## config.mk

```make
export PLATFORM = asap7
export DESIGN_NAME = spi_flash_rd_ctrl
export DESIGN_NICKNAME = d
export VERILOG_FILES = /design/src/rtl/spi_flash_rd_ctrl.sv
export SDC_FILE = /design/constraint.sdc
export NUM_CORES = 1
export LEC_CHECK = 0
export BUFFER_PORTS_ARGS = -buffer_cell BUFx3_ASAP7_75t_R
export CORE_ASPECT_RATIO = 1.75
export CORE_MARGIN = 1.5
export CORE_UTILIZATION = 63
export CORNER = WC
export DETAILED_ROUTE_END_ITERATION = 10
export PLACE_DENSITY_LB_ADDON = 0.1
export SLEW_MARGIN = 20
export SYNTH_ARGS = -nofsm -noshare
export SYNTH_HDL_FRONTEND = slang
export SYNTH_SLANG_ARGS = --single-unit
```

## constraint.sdc

```tcl
# times in ps, capacitances in fF
create_clock -name clk -period 1380 [get_ports clk]
set_clock_uncertainty 20 [all_clocks]
set_input_delay 69 -clock clk [delete_from_list [all_inputs] [get_ports clk]]
set_output_delay 69 -clock clk [all_outputs]
set_load 10 [all_outputs]
```

## src/rtl/spi_flash_rd_ctrl.sv

```systemverilog
// Sequencer for the byte-wide SPI master that performs READ (opcode + 24-bit address + data) from serial NOR flash.
// The controller owns the flash chip select and holds it low across the whole multi-byte transaction.
module spi_flash_rd_ctrl #(
    parameter logic [7:0]  CMD_READ  = 8'h03,
    parameter bit          WAKE_EN   = 1'b1,
    parameter logic [7:0]  WAKE_CMD  = 8'hAB,
    parameter int unsigned WAKE_WAIT = 40,
    parameter int unsigned CS_GAP    = 2
) (
    input  logic        clk,
    input  logic        rst_n,
    input  logic        req_valid,
    output logic        req_ready,
    input  logic [23:0] req_addr,
    input  logic [15:0] req_len,
    output logic [7:0]  rd_data,
    output logic        rd_valid,
    output logic        done,
    output logic        busy,
    output logic        flash_cs_n,
    output logic        spi_start,
    output logic [7:0]  spi_din,
    input  logic        spi_busy,
    input  logic        spi_done,
    input  logic [7:0]  spi_dout,
    output logic        spi_cpol,
    output logic        spi_cpha,
    output logic        spi_msbfirst
);

    typedef enum logic [3:0] {
        ST_WAKE, ST_WAKE_WAIT, ST_IDLE, ST_CMD, ST_A2, ST_A1, ST_A0, ST_DATA, ST_GAP
    } state_t;

    // Sub-phases of every byte state: drop CS, issue start, wait for done, capture the result.
    typedef enum logic [1:0] {PH_CS, PH_ISSUE, PH_WAIT, PH_CAP} phase_t;

    localparam state_t      RESET_STATE = WAKE_EN ? ST_WAKE : ST_IDLE;
    localparam logic [15:0] WAKE_LOAD   = 16'(WAKE_WAIT - 1);
    localparam logic [15:0] GAP_LOAD    = 16'(CS_GAP - 1);

    state_t      state_r, state_s;
    phase_t      phase_r, phase_s;
    logic [23:0] addr_r, addr_s;
    logic [15:0] remain_r, remain_s;
    logic [15:0] wait_r, wait_s;
    logic        cs_n_r, cs_n_s;
    logic        start_r, start_s;
    logic [7:0]  din_r, din_s;
    logic [7:0]  rd_data_r, rd_data_s;
    logic        rd_valid_r, rd_valid_s;
    logic        done_r, done_s;
    logic        busy_r, busy_s;
    logic        ready_r, ready_s;

    function automatic logic [7:0] tx_byte(input state_t st, input logic [23:0] addr);
        case (st)
            ST_WAKE: tx_byte = WAKE_CMD;
            ST_CMD:  tx_byte = CMD_READ;
            ST_A2:   tx_byte = addr[23:16];
            ST_A1:   tx_byte = addr[15:8];
            ST_A0:   tx_byte = addr[7:0];
            default: tx_byte = 8'h00;
        endcase
    endfunction

    function automatic state_t header_next(input state_t st);
        case (st)
            ST_CMD:  header_next = ST_A2;
            ST_A2:   header_next = ST_A1;
            ST_A1:   header_next = ST_A0;
            default: header_next = ST_DATA;
        endcase
    endfunction

    // Next-state and next-output logic; all outputs are registered from these values.
    always_comb begin
        state_s    = state_r;
        phase_s    = phase_r;
        addr_s     = addr_r;
        remain_s   = remain_r;
        wait_s     = wait_r;
        cs_n_s     = cs_n_r;
        start_s    = 1'b0;
        din_s      = din_r;
        rd_data_s  = rd_data_r;
        rd_valid_s = 1'b0;
        done_s     = 1'b0;
        case (state_r)
            ST_WAKE_WAIT, ST_GAP: begin
                if (wait_r == 16'd0) begin
                    state_s = ST_IDLE;
                end else begin
                    wait_s = wait_r - 16'd1;
                end
            end
            ST_IDLE: begin
                if (req_valid && ready_r) begin
                    addr_s   = req_addr;
                    remain_s = req_len;
                    if (req_len == 16'd0) begin
                        done_s = 1'b1;
                    end else begin
                        cs_n_s  = 1'b0;
                        state_s = ST_CMD;
                        phase_s = PH_ISSUE;
                    end
                end else begin
                    state_s = ST_IDLE;
                end
            end
            default: begin
                case (phase_r)
                    PH_CS: begin
                        cs_n_s  = 1'b0;
                        phase_s = PH_ISSUE;
                    end
                    PH_ISSUE: begin
                        if (!spi_busy) begin
                            start_s = 1'b1;
                            din_s   = tx_byte(state_r, addr_r);
                            phase_s = PH_WAIT;
                        end else begin
                            phase_s = PH_ISSUE;
                        end
                    end
                    PH_WAIT: begin
                        if (spi_done) begin
                            phase_s = PH_CAP;
                        end else begin
                            phase_s = PH_WAIT;
                        end
                    end
                    PH_CAP: begin
                        // spi_dout is valid here: the master loaded it on the done edge.
                        phase_s = PH_ISSUE;
                        if (state_r == ST_WAKE) begin
                            cs_n_s  = 1'b1;
                            state_s = ST_WAKE_WAIT;
                            wait_s  = WAKE_LOAD;
                        end else if (state_r == ST_DATA) begin
                            rd_data_s  = spi_dout;
                            rd_valid_s = 1'b1;
                            remain_s   = remain_r - 16'd1;
                            if (remain_r == 16'd1) begin
                                cs_n_s  = 1'b1;
                                done_s  = 1'b1;
                                state_s = ST_GAP;
                                wait_s  = GAP_LOAD;
                            end else begin
                                state_s = ST_DATA;
                            end
                        end else begin
                            state_s = header_next(state_r);
                        end
                    end
                    default: phase_s = PH_ISSUE;
                endcase
            end
        endcase
        busy_s  = (state_s != ST_IDLE);
        ready_s = (state_s == ST_IDLE);
    end

    // State and output registers; reset abandons any transfer in flight.
    always_ff @(posedge clk or negedge rst_n) begin
        if (!rst_n) begin
            state_r    <= RESET_STATE;
            phase_r    <= PH_CS;
            addr_r     <= 24'd0;
            remain_r   <= 16'd0;
            wait_r     <= 16'd0;
            cs_n_r     <= 1'b1;
            start_r    <= 1'b0;
            din_r      <= 8'h00;
            rd_data_r  <= 8'h00;
            rd_valid_r <= 1'b0;
            done_r     <= 1'b0;
            busy_r     <= WAKE_EN ? 1'b1 : 1'b0;
            ready_r    <= WAKE_EN ? 1'b0 : 1'b1;
        end else begin
            state_r    <= state_s;
            phase_r    <= phase_s;
            addr_r     <= addr_s;
            remain_r   <= remain_s;
            wait_r     <= wait_s;
            cs_n_r     <= cs_n_s;
            start_r    <= start_s;
            din_r      <= din_s;
            rd_data_r  <= rd_data_s;
            rd_valid_r <= rd_valid_s;
            done_r     <= done_s;
            busy_r     <= busy_s;
            ready_r    <= ready_s;
        end
    end

    assign req_ready    = ready_r;
    assign rd_data      = rd_data_r;
    assign rd_valid     = rd_valid_r;
    assign done         = done_r;
    assign busy         = busy_r;
    assign flash_cs_n   = cs_n_r;
    assign spi_start    = start_r;
    assign spi_din      = din_r;
    assign spi_cpol     = 1'b0;
    assign spi_cpha     = 1'b0;
    assign spi_msbfirst = 1'b1;

endmodule

```

Yosys cells after proc, flatten, opt, wreduce, memory -nomap -nowiden
Cells that the tools add are included.
Widths: inputs -> output; s select.
{ "classes": {"bitwise": 5, "n_eq_ne": 20, "muxes": 48, "reduce_logical": 21, "add_sub_neg": 2} }
{ "ops": {"columns": ["operator", "count"], "rows": [
  ["$mux 16", 9],
  ["$pmux 16 s2", 2],
  ["$pmux 8 s5", 1],
  ["$logic_not 16->1", 2],
  ["$sub 16x1->16 const B", 2],
  ["$mux 4", 7],
  ["$mux 1", 19],
  ["$eq 16x1->1 const B", 1],
  ["$eq 4x3->1 const B", 4],
  ["$eq 4x2->1 const B", 3],
  ["$pmux 2 s3", 2],
  ["$reduce_and 5->1", 2],
  ["$reduce_bool 3->1", 3],
  ["$ne 4x3->1 const B", 2],
  ["$pmux 4 s2", 1],
  ["$mux 2", 3],
  ["$ne 2x2->1 const B", 3],
  ["$pmux 1 s2", 3],
  ["$reduce_and 3->1", 2],
  ["$reduce_and 6->1", 1],
  ["$reduce_bool 2->1", 3],
  ["$not 1->1", 5],
  ["$eq 2x2->1 const B", 2],
  ["$eq 4x1->1 const B", 1],
  ["12 further kinds", 13]
]} }
{ "totals": {"in_bits": 53, "wordCells": 109, "ff_bits": 84, "output_inout_bits": 25} }

Logic depth before layout (Yosys ltp)
Gate-level depths: netlist (run 1).
{ "depth": {"depth_word": 7, "ltp_mapped": 9, "ltp_nobuf": 7} }

Least setup slack after synthesis (run 1)
Ideal clock, no wire load.
{ "synth_path": {"path_kind": "register -> register", "start": "reg wait_r[0]", "end": "reg wait_r[3]", "period_less_slack_ps": 486.4, "path_buffers": 2, "setup_time_ps": 37.1, "slack_ps": 893.6, "stages_incl_launch_ff": 9, "arrival_time_ps": 429.3, "t_required_ps": 1322.9, "path_cell_list": "DFFASRHQNx1 -> AND4x1 -> BUFx2 -> AND3x1 -> AOI22x1 -> OA21x2 -> BUFx6f -> AO21x1 -> AOI21x1"} }
{ "synth_between": {"elab_chain_len": 3, "elab_cells_between_ends": 6} }
{ "synth_lines": {"columns": ["item", "line_no", "rtl"], "rows": [
  ["start, declared", "46", "logic [15:0] wait_r, wait_s;"],
  ["start signal, assigned", "186", "wait_r <= wait_s;"],
  ["$sub 16x1->16 or $logic_not 16->1 (tied branches)", "94, 91", null],
  ["$mux 16 or $ne 2x2->1 (tied branches)", null, null],
  ["$pmux 16 s2 or $reduce_and 5->1 (tied branches)", null, null]
]} }
Several ways; a longest one is shown, not always the timed one. The select of a mux whose other input is x is not followed.
A chain may end at the register's enable or synchronous reset.

Worst setup path in the final report (run 1)
{ "layout_path": {"start": "reg state_r[0]", "end": "reg addr_r[20]"} }
{ "layout_between": {"elab_chain_len": 2} }
{ "layout_lines": {"columns": ["item", "line_no", "rtl"], "rows": [
  ["start, declared", "42", "state_t state_r, state_s;"],
  ["start signal, assigned", "182", "state_r <= state_s;"],
  ["$eq 4x2->1", "89", "case (state_r)"],
  ["$reduce_and 2->1 (no source line)", null, null],
  ["end signal, assigned", "184", "addr_r <= addr_s;"],
  ["end, declared", "44", "logic [23:0] addr_r, addr_s;"]
]} }
Every way passes these cells.

==> flow_metrics.tcl, run 1 <==
set metrics [dict create \
    synth-seq-area-share_pct 45.73 \
    final_nets 749 \
    num_io_pins 78 \
    yosys_warnings 1 \
    clock_sinks 84 \
    syn_inst 493 \
    tns_ps 0 \
    tightest_slew_ps 229.1 \
    status "complete, no violations" \
    gp_congestion 0.5594 \
    min_path_type "in -> reg" \
    insertion_delay_ps 94 \
    period_share_pct 50.52 \
    final_cell_mix "TIEHIx1 (85), DFFASRHQNx1 (84), BUFx3 (73), AO21x1 (71), BUFx2 (59)" \
    crit_required_ps 1428 \
    drt_iter0_markers 142 \
    ys_ff_latch 84 \
    slew_violations 0 \
    grt_usage_pct 9.737 \
    route.m4.wl_um 125 \
    grt_pass1_vias 5040 \
    core_region_area_um2 108.6 \
    finalHoldViolCount 0 \
    dp_hpwl_mm 1.089 \
    r2r_cells 9 \
    p_sw_mw 0.1406 \
    finalSetupViolCount 0 \
    power_frac_comb_pct 55.4 \
    cts_max_path_buffers 2 \
    cp-start-kind "flop" \
    leakage_nw 865.2 \
    die_w_um 10.95 \
    grt_start_max_net_pins 56 \
    hold_slack_ps 5.451 \
    p_per_area_mw_per_mm2 3695 \
    synth_cell_types 41 \
    gr-total-overflow 0 \
    cts.repair.resized 0 \
    synth.avg_cell_area_um2 0.1412 \
    ctsHtreeMaxLevel 3 \
    wl_m3_um 848 \
    synth_top_cell_by_area "DFFASRHQNx1" \
    final_common_cell "TIEHIx1" \
    worstSetupEndpointType "flop" \
    cts.root.buffer_cell "BUFx4" \
    grt_first_pass_wirelength_mm 2.377 \
    path_max_fanout 31 \
    max-slew-margin-rel_pct 28.42 \
    hold_depth 4 \
    clockPowerShare_pct 10.4 \
    max_cap_viol_count 0 \
    numCtsBuffers 9 \
    drc 0 \
    initial_core_util_pct 64.14 \
    clkSlewWorstSetupHoldPaths_ps 40 \
    timing.rr.start "state_r[0]" \
    via_count 5327 \
    vdd_drop_max_mv 1.041 \
    tritoncts "done" \
    crit_type "reg -> reg" \
    die_h_um 16.91 \
    syn_to_final_growth_pct 24.50 \
    synth_area_um2 69.63 \
    dr.pass1.iters 4 \
    wl_per_cell_um 1.863 \
    hp-start "req_len[4]" \
    postCtsSetupRepairBufs 0 \
    drive_above_1_share_pct 34.52 \
    antenna_cells 0 \
    grt_setup_unrepaired "no" \
    drt_wl_total_mm 1.496 \
    clock.fmax_ghz 1.434 \
    synth.area.top_cells "DFFASRHQNx1 (46%), AO21x1 (8.9%), AND3x1 (5.3%)" \
    finalCriticalPeriod_ps 697.1 \
    swShare_pct 43.90 \
    die_area_um2 185.1 \
    yosysTopAreaCellShare_pct 45.73 \
    rows 51 \
    ant_nets 0 \
    holdPathEnd "remain_r[4]" \
    internal-power_mw 0.1788 \
    wl_m2_um 447 \
    r2r_slack_ps 683 \
    portBuffers 74 \
    rr_endpoint "addr_r[20]" \
    pwr-share-seq_pct 34.2 \
    drt-vias-per-instance 6.634 \
    cp.arrival_ps 745 \
]
==> cell usage after synthesis (all sizes together) <==
master,instances
OA31,1
OA211,14
OAI21,10
TIEHI,1
OA21,24
AOI22,4
OR3,15
TIELO,1
AOI221,2
INV,52
AO21,72
NAND2,19
OA22,1
AO32,3
XOR2,1
NAND3,2
OAI22,10
NOR2,23
DFFASRHQN,84
AND2,33
AO22,4
AND4,10
OR4,9
AO31,2
BUF,27
AND3,42
OR2,6
AND5,2
AOI21,19
==> per-layer routing <==
metal  part of all wire (%)  vias to the layer above  GRT usage [%]
M4                      8.4                       60          2.162
M2                       30                     2882          18.44
M5                      5.0                        0          3.548
M3                       57                      350          22.74
M1                        -                     2035              -
M7                        0                        -              0
M6                        0                        0              0
==> power groups by stage <==
stage	Sequential (mW)	Combinational, mW	Clock [mW]
detailed placement	0.111	0.173	0
global placement	0.110	0.171	0
CTS	0.109	0.176	0.0335
finish	0.110	0.177	0.0333
global route	0.111	0.185	0.0353
floorplan	0.106	0.155	0
==> cell families (layout without fill, tap and decap cells) <==
logic type	Yosys count	in the layout	synth area share, %
buf+inv	79	202	6.868
flops	84	84	45.73
compound gates	166	166	25.75
xor+xnor	1	1	0.2303
other cells	2	87	0.1256
simple gates	161	161	21.29
==> registers in the layout (all words and copies together) (netlist names) <==
register    cells
busy            1
addr_r         24
wait_r         16
state_r         4
rd_valid        1
spi_din         8
rd_data         8
req_ready       1
done            1
spi_start       1
remain_r       16
phase_r         2
flash_cs_n      1
==> repair_timing <==
item	CTS	global route
hold buffers	39	15
endpoints found under the hold margin	91	15
endpoints found under the setup margin	0	0
==> stage by stage <==
stage               power [mW]  area (um2)  worst slack [ps]  util [%]  instances
detailed placement      0.2844       80.73             587.2     74.36        731
CTS                     0.3184       85.19             578.2     78.47        786
global placement        0.2813       80.73             598.4     74.36        731
finish                  0.3203       86.69             682.9     79.86        803
global route            0.3313       86.69             661.1     79.86        803
floorplan               0.2606       73.35             893.6         -        578
==> worst max-delay path: stages, from the launching register on <==
cell and delay [ps]:
DFFASRHQNx1 181, NAND3x1 93, NOR2x1 29, BUFx2 92, AND3x1 54, BUFx2 47, BUFx10 51, BUFx10 46
NOR2x1 18, AO21x1 25
==> layout make-up <==
class | instances | area (um2)
tie | 87 | 3.805
timing repair buffer | 134 | 11.12
clock buffer | 11 | 1.196
fill | 532 | 21.87
multi-input combinational | 328 | 32.92
sequential | 84 | 31.84
tap | 102 | 2.974
inverter | 52 | 2.406
clock inverter | 5 | 0.4228
==> worst max-delay path by stage <==
stage | end | slack [ps] | depth (start not counted) | startpoint
4_1_cts | remain_r[0] | 578 | 8 | state_r[0]
3_5_place_dp | remain_r[0] | 587 | 8 | state_r[0]
3_3_place_gp | remain_r[0] | 598 | 8 | state_r[0]
2_1_floorplan | wait_r[3] | 894 | 8 | wait_r[0]
6_report | addr_r[20] | 683 | 9 | state_r[0]
5_1_grt | remain_r[7] | 661 | 7 | state_r[0]
Power figures use the tool's default switching activity.
==> inputs of run 2 (changes only) <==
ABC_AREA = 1   (was not set)
CORE_UTILIZATION = 59   (was 63)
clock period = 720 ps   (was 1380 ps; I/O delays follow)
==> run 2 against run 1 <==
  * The flow now finishes with violations (negative hold slack)
  * Core utilization fell by 1.3 points
  * Hold slack got worse by 6.4 ps
  * Die area rose by 14%
  * Via count rose by 14%
  * Synthesized area rose by 11%
  * Largest cell class unchanged
  * Setup slack got worse by 580 ps
  * Routed wire length rose by 16%
  * Critical path depth fell by 2
  * First-iteration DRC count rose by 35%
  * Largest power group unchanged
  * Non-clock buffer count rose by 70
  * Combinational power rose by 100%
  * Global-route usage rose by 0.50 points
==> flow_metrics.tcl, run 2 <==
set metrics [dict create \
    die_area_um2 211.3 \
    final_nets 905 \
    portBuffers 74 \
    p_per_area_mw_per_mm2 6082 \
    max-slew-margin-rel_pct 26.74 \
    ant_nets 0 \
    die_w_um 11.65 \
    reg.largest.list "addr_r (24), remain_r (16), wait_r (16)" \
    regMostFlops "addr_r" \
    drc 0 \
    gr-total-overflow 0 \
    core_region_area_um2 127.5 \
    async_flop_share_pct 100.0 \
    numCtsBuffers 9 \
    synth_commonest_cells "NOR2x1 (86), DFFASRHQNx1 (84), INVx1 (69)" \
    period_share_pct 85.31 \
    gp_congestion 0.5301 \
    grt_pass1_vias 6023 \
    tns_ps 0 \
    worst_slack_ps 105.7 \
    finalCriticalPeriod_ps 614.3 \
    synth.area.top_cells "DFFASRHQNx1 (41%), NOR2x1 (9.7%), AO21x1 (7.7%)" \
    yosys_warnings 1 \
    synth_area_um2 77.25 \
    rows 55 \
    wl_per_cell_um 1.801 \
    tightest_slew_ps 234.4 \
    synth-seq-area-share_pct 41.22 \
    min_path_type "in -> async" \
    grt_first_pass_wirelength_mm 2.827 \
    via_count 6062 \
    status "finished, violations left" \
    worstSetupEndpointType "flop" \
    max_cap_viol_count 0 \
    cp.arrival_ps 689 \
    clock.fmax_ghz 1.628 \
    largest_reg_flops 24 \
    synth.most_common_cell "NOR2x1" \
    crit_type "reg -> reg" \
    cts.root.buffer_cell "BUFx4" \
    finalSetupViolCount 0 \
    leakage_nw 1029 \
    failed_checks "negative hold slack" \
    dpl_worst_slack_ps 109.5 \
    cp-start-kind "flop" \
    grt_start_max_net_pins 50 \
    vdd_drop_max_mv 2.219 \
    clock_sinks 84 \
    syn_inst 574 \
    ff_latch_area_um2 31.84 \
    cts_max_path_buffers 2 \
    drt_wl_total_mm 1.742 \
    slew_violations 0 \
    final_common_cell "BUFx2" \
    tritoncts "done" \
    die_h_um 18.14 \
    fillers 625 \
    path_max_fanout 49 \
    initial_core_util_pct 60.58 \
    dr.pass1.iters 4 \
    drt-vias-per-instance 6.269 \
    clkSlewWorstSetupHoldPaths_ps 40 \
    finalHoldViolCount 1 \
    drt_iter0_markers 191 \
    hold_slack_ps -0.9554 \
    ys_ff_latch 84 \
    insertion_delay_ps 96 \
    drive_above_1_share_pct 35.36 \
    synth_top_flop_cell "DFFASRHQNx1" \
    synth_top_cell_by_area "DFFASRHQNx1" \
    ctsHtreeMaxLevel 3 \
    yosysTopAreaCellShare_pct 41.22 \
    dp_hpwl_mm 1.192 \
    num_io_pins 78 \
    synth_cell_types 37 \
    final_cell_mix "BUFx2 (129), NOR2x1 (86), TIEHIx1 (85), DFFASRHQNx1 (84), BUFx3 (75)" \
    synth.avg_cell_area_um2 0.1346 \
    multi_input_area_um2 39.75 \
    antenna_cells 0 \
    grt_setup_unrepaired "no" \
    crit_required_ps 794 \
    grt_usage_pct 10.24 \
    syn_to_final_growth_pct 29.60 \
]
[run 2: cell count changes in the layout (fill, tap and decap cells not counted), moves of 10 or more]
cell     previous run  this run
INVx1              48        69
NOR2x1             21        86
NAND2x1            18        47
NAND2x2             1        14
BUFx2              59       129
OAI21x1            10        39
AND3x1             42        19
AND2x2             32        16
OA211x2            14         4
[run 2: cell type report]
| type | instances | area share [%] |
|---|---|---|
| multi-input cells | 389 | 39.70 |
| flip-flops and latches | 84 | 31.81 |
| well taps | 110 | 3.204 |
| clock buffers | 12 | 1.238 |
| repair buffers | 204 | 16.09 |
| inverters | 77 | 3.554 |
| tie cells | 87 | 3.801 |
| clock inverters | 4 | 0.5971 |
[run 2: per-stage QoR]
stage                     hold slack, ps  power (mW)  area, um2  util [%]  instances
after floorplan                   -26.84      0.4706      80.96         -        659
after global placement             49.93      0.5091      89.30     70.04        829
after detailed placement           50.64      0.5135      89.30     70.04        829
after CTS                         0.3507      0.6040      99.96     78.40        965
after global routing            -0.08853      0.6303      100.1     78.51        967
final                            -0.9554      0.6089      100.1     78.51        967
[run 2: final timing paths]
path                            start     endpoint  slack, ps  cells past startpoint
max reg2reg                state_r[0]   addr_r[18]        106                      7
min                             rst_n   flash_cs_n         -1                      5
max                        state_r[0]   addr_r[18]        106                      7
max in group asynchronous       rst_n         busy        597                      5
min in group clk           req_len[5]  remain_r[5]          4                      4
min reg2reg                spi_din[0]   spi_din[0]         63                      1
[run 2: cells by family after synthesis]
kind of cell	count (synthesis)	share of synthesized area, %
xor gates and xnor gates	6	1.246
DFF	84	41.22
AOI/OAI and AO/OA	164	22.35
buffers and inverters	99	7.210
other	2	0.1133
and+or+nand+nor	219	27.86
[run 2: worst max-delay path: stages (launching register included)]
cell and delay, ps:
DFFASRHQNx1 148, INVx2 42, NOR2x1 63, AND3x1 75, BUFx3 117, NOR2x1 56, AO21x1 43, BUFx2 31
[run 2: metal layers]
metal | part of all wire [%] | up-vias | global-route usage, % | wire, um
M1 | - | 2321 | - | -
M2 | 29 | 3320 | 18.45 | 505
M3 | 59 | 343 | 25.27 | 1032
M4 | 7.1 | 76 | 2.135 | 124
M5 | 4.6 | 2 | 3.083 | 80
M6 | 0 | 0 | 0 | 0
M7 | 0 | - | 0 | 0
[run 2: repair_timing]
action | CTS | global route
hold endpoints to repair | 95 | 2
hold buffers | 120 | 2
setup buffers | 0 | 0
[run 2: report_power, final]
| part | switching [mW] | internal [mW] |
|---|---|---|
| Clock | 0.0391 | 0.0261 |
| Sequential | 0.0363 | 0.149 |
| Combinational | 0.207 | 0.151 |
==> inputs of run 3 (changes only) <==
CORE_UTILIZATION = 53   (was 59)
GPL_ROUTABILITY_DRIVEN = 0   (was not set)
clock period = 525 ps   (was 720 ps; I/O delays follow)
==> run 3 against run 2 <==
  * The run now ends clean
  * Non-clock buffer count rose by 44
  * Critical path depth rose by 2
  * Critical endpoint is now spi_din[3]
  * Final cell count rose by 5.2%
  * Fmax rose by 21%
  * Critical path type unchanged
  * Total power rose by 41%
  * Global-route usage fell by 0.84 points
  * Die area rose by 8.9%
  * First-iteration DRC count fell by 26%
  * Setup slack got worse by 89 ps
  * Flip-flop and latch count did not move
  * Routed wire length rose by 1.0%
==> flow_metrics.tcl, run 3 (synthesis gave the netlist of run 2 again) <==
set metrics [dict create \
    status "complete, no violations" \
    insertion_delay_ps 97 \
    final_common_cell "BUFx2" \
    clock.fmax_ghz 1.968 \
    crit_type "reg -> reg" \
    drt-vias-per-instance 6.065 \
    rows 58 \
    vdd_drop_max_mv 2.453 \
    largest_reg_flops 24 \
    wl_per_cell_um 1.731 \
    min_path_type "in -> reg" \
    drt_iter0_markers 142 \
    finalCriticalPeriod_ps 508.2 \
    slew_violations 0 \
    dr.pass1.iters 3 \
    cp.arrival_ps 557 \
    drc 0 \
    clkSlewWorstSetupHoldPaths_ps 43 \
    multi_input_area_um2 39.86 \
    wl_m2_um 516 \
    core_region_area_um2 142.1 \
    syn_to_final_growth_pct 34.48 \
    finalSetupViolCount 0 \
    grt_pass1_vias 6247 \
    drive_above_1_share_pct 38.73 \
    die_area_um2 230.0 \
    gr-total-overflow 0 \
    ctsHtreeMaxLevel 3 \
    period_share_pct 96.79 \
    die_w_um 12.13 \
    r2r_cells 9 \
    path_max_fanout 11 \
    reg.largest.list "addr_r (24), remain_r (16), wait_r (16)" \
    finalHoldViolCount 0 \
    p_per_area_mw_per_mm2 8278 \
    fillers 752 \
    portBuffers 74 \
    cp-start-kind "flop" \
    wl_m3_mm 1.065 \
    max-slew-margin-rel_pct 44.89 \
    cts_max_path_buffers 2 \
    grt_setup_unrepaired "no" \
    stdcell_area_um2 103.9 \
    swShare_pct 46.29 \
    dp_hpwl_mm 1.267 \
    route.m4.wl_um 110 \
    grt_start_max_net_pins 49 \
    via_count 6168 \
    final_nets 949 \
    crit_required_ps 573 \
    internal-power_mw 0.4608 \
    worstSetupEndpointType "flop" \
    ant_nets 0 \
    placed_cell_area_um2 91.80 \
    power_mw 0.8599 \
    num_io_pins 78 \
    clockPowerShare_pct 11.0 \
    grt_first_pass_wirelength_mm 2.872 \
    leakage_nw 1108 \
    hold_depth 5 \
    initial_core_util_pct 54.37 \
    final_cell_mix "BUFx2 (167), NOR2x1 (85), TIEHIx1 (85), DFFASRHQNx1 (84), BUFx3 (76)" \
    grt_usage_pct 9.400 \
    regMostFlops "addr_r" \
    numCtsBuffers 9 \
    drt_wl_total_mm 1.760 \
    p_sw_mw 0.3980 \
    pwr-share-seq_pct 28.7 \
    clock_sinks 84 \
    tritoncts "done" \
    power_frac_comb_pct 60.3 \
    max_cap_viol_count 0 \
    antenna_cells 0 \
    tightest_slew_ps 176.4 \
    die_h_um 18.97 \
    ff_latch_area_um2 31.84 \
    cts.root.buffer_cell "BUFx4" \
]
run 3: cell count changes in the layout (fill, tap and decap cells not counted), moves of 2 or more:
cell   delta
INVx4     +2
BUFx2    +38
INVx5     -2
BUFx4     +2
INVx6     +2
run 3: power groups by stage:
| stage | combinational (mW) | sequential [mW] | clock, mW |
|---|---|---|---|
| after floorplan | 0.398 | 0.247 | 0 |
| after global placement | 0.466 | 0.249 | 0 |
| after detailed placement | 0.471 | 0.250 | 0 |
| after CTS | 0.514 | 0.246 | 0.0950 |
| after global routing | 0.540 | 0.250 | 0.0995 |
| final | 0.518 | 0.247 | 0.0949 |
run 3: worst paths after layout:
kind	from	end	slack [ps]
setup / recovery	state_r[0]	spi_din[3]	17
hold / removal	spi_dout[7]	rd_data[7]	5
setup reg to reg	state_r[0]	spi_din[3]	17
hold reg to reg	spi_din[0]	spi_din[0]	63
max in group asynchronous	rst_n	flash_cs_n	387
min in group asynchronous	rst_n	wait_r[3]	13
run 3: routing by layer:
layer / part of all wire, % / global-route usage [%] / vias to the layer above
M4: 6.3 / 1.767 / 76
M7: 0 / 0 / -
M6: 0 / 0 / 0
M1: - / - / 2409
M3: 61 / 23.37 / 323
M5: 3.8 / 2.883 / 0
M2: 29 / 16.79 / 3360
run 3: layout make-up:
type,count,share of cell area [%]
multi-input cells,389,38.37
flip-flops and latches,84,30.65
repair buffers,248,18.74
tie cells,87,3.663
inverters,77,3.425
well taps,116,3.256
clock buffers,10,1.053
clock inverters,6,0.8421
run 3: metrics by stage:
stage | std cells | TNS [ps] | util, % | worst slack [ps] | hold slack (ps)
final | 1017 | 0 | 73.12 | 16.83 | 4.507
after global routing | 1017 | 0 | 73.12 | 0.2627 | -0.1236
after CTS | 1012 | 0 | 72.84 | 13.03 | 1.147
after detailed placement | 864 | 0 | 64.61 | 18.15 | 40.65
after global placement | 864 | 0 | 64.61 | 28.66 | 40.33
after floorplan | 659 | -1.566 | - | -1.566 | -36.59
run 3: timing repair:
action,4_1_cts,5_1_grt
endpoints found under the hold margin,97,3
setup endpoints to repair,0,5
hold buffers,132,3
setup buffers,0,2
run 3: critical path, stage by stage (launching register included):
cell         delay (ps)
DFFASRHQNx1         107
BUFx2                57
NAND2x2              32
NOR2x2               26
NOR2x2               39
NAND2x1              35
NOR2x1               38
BUFx2                68
NOR2x1               33
AOI21x1              22
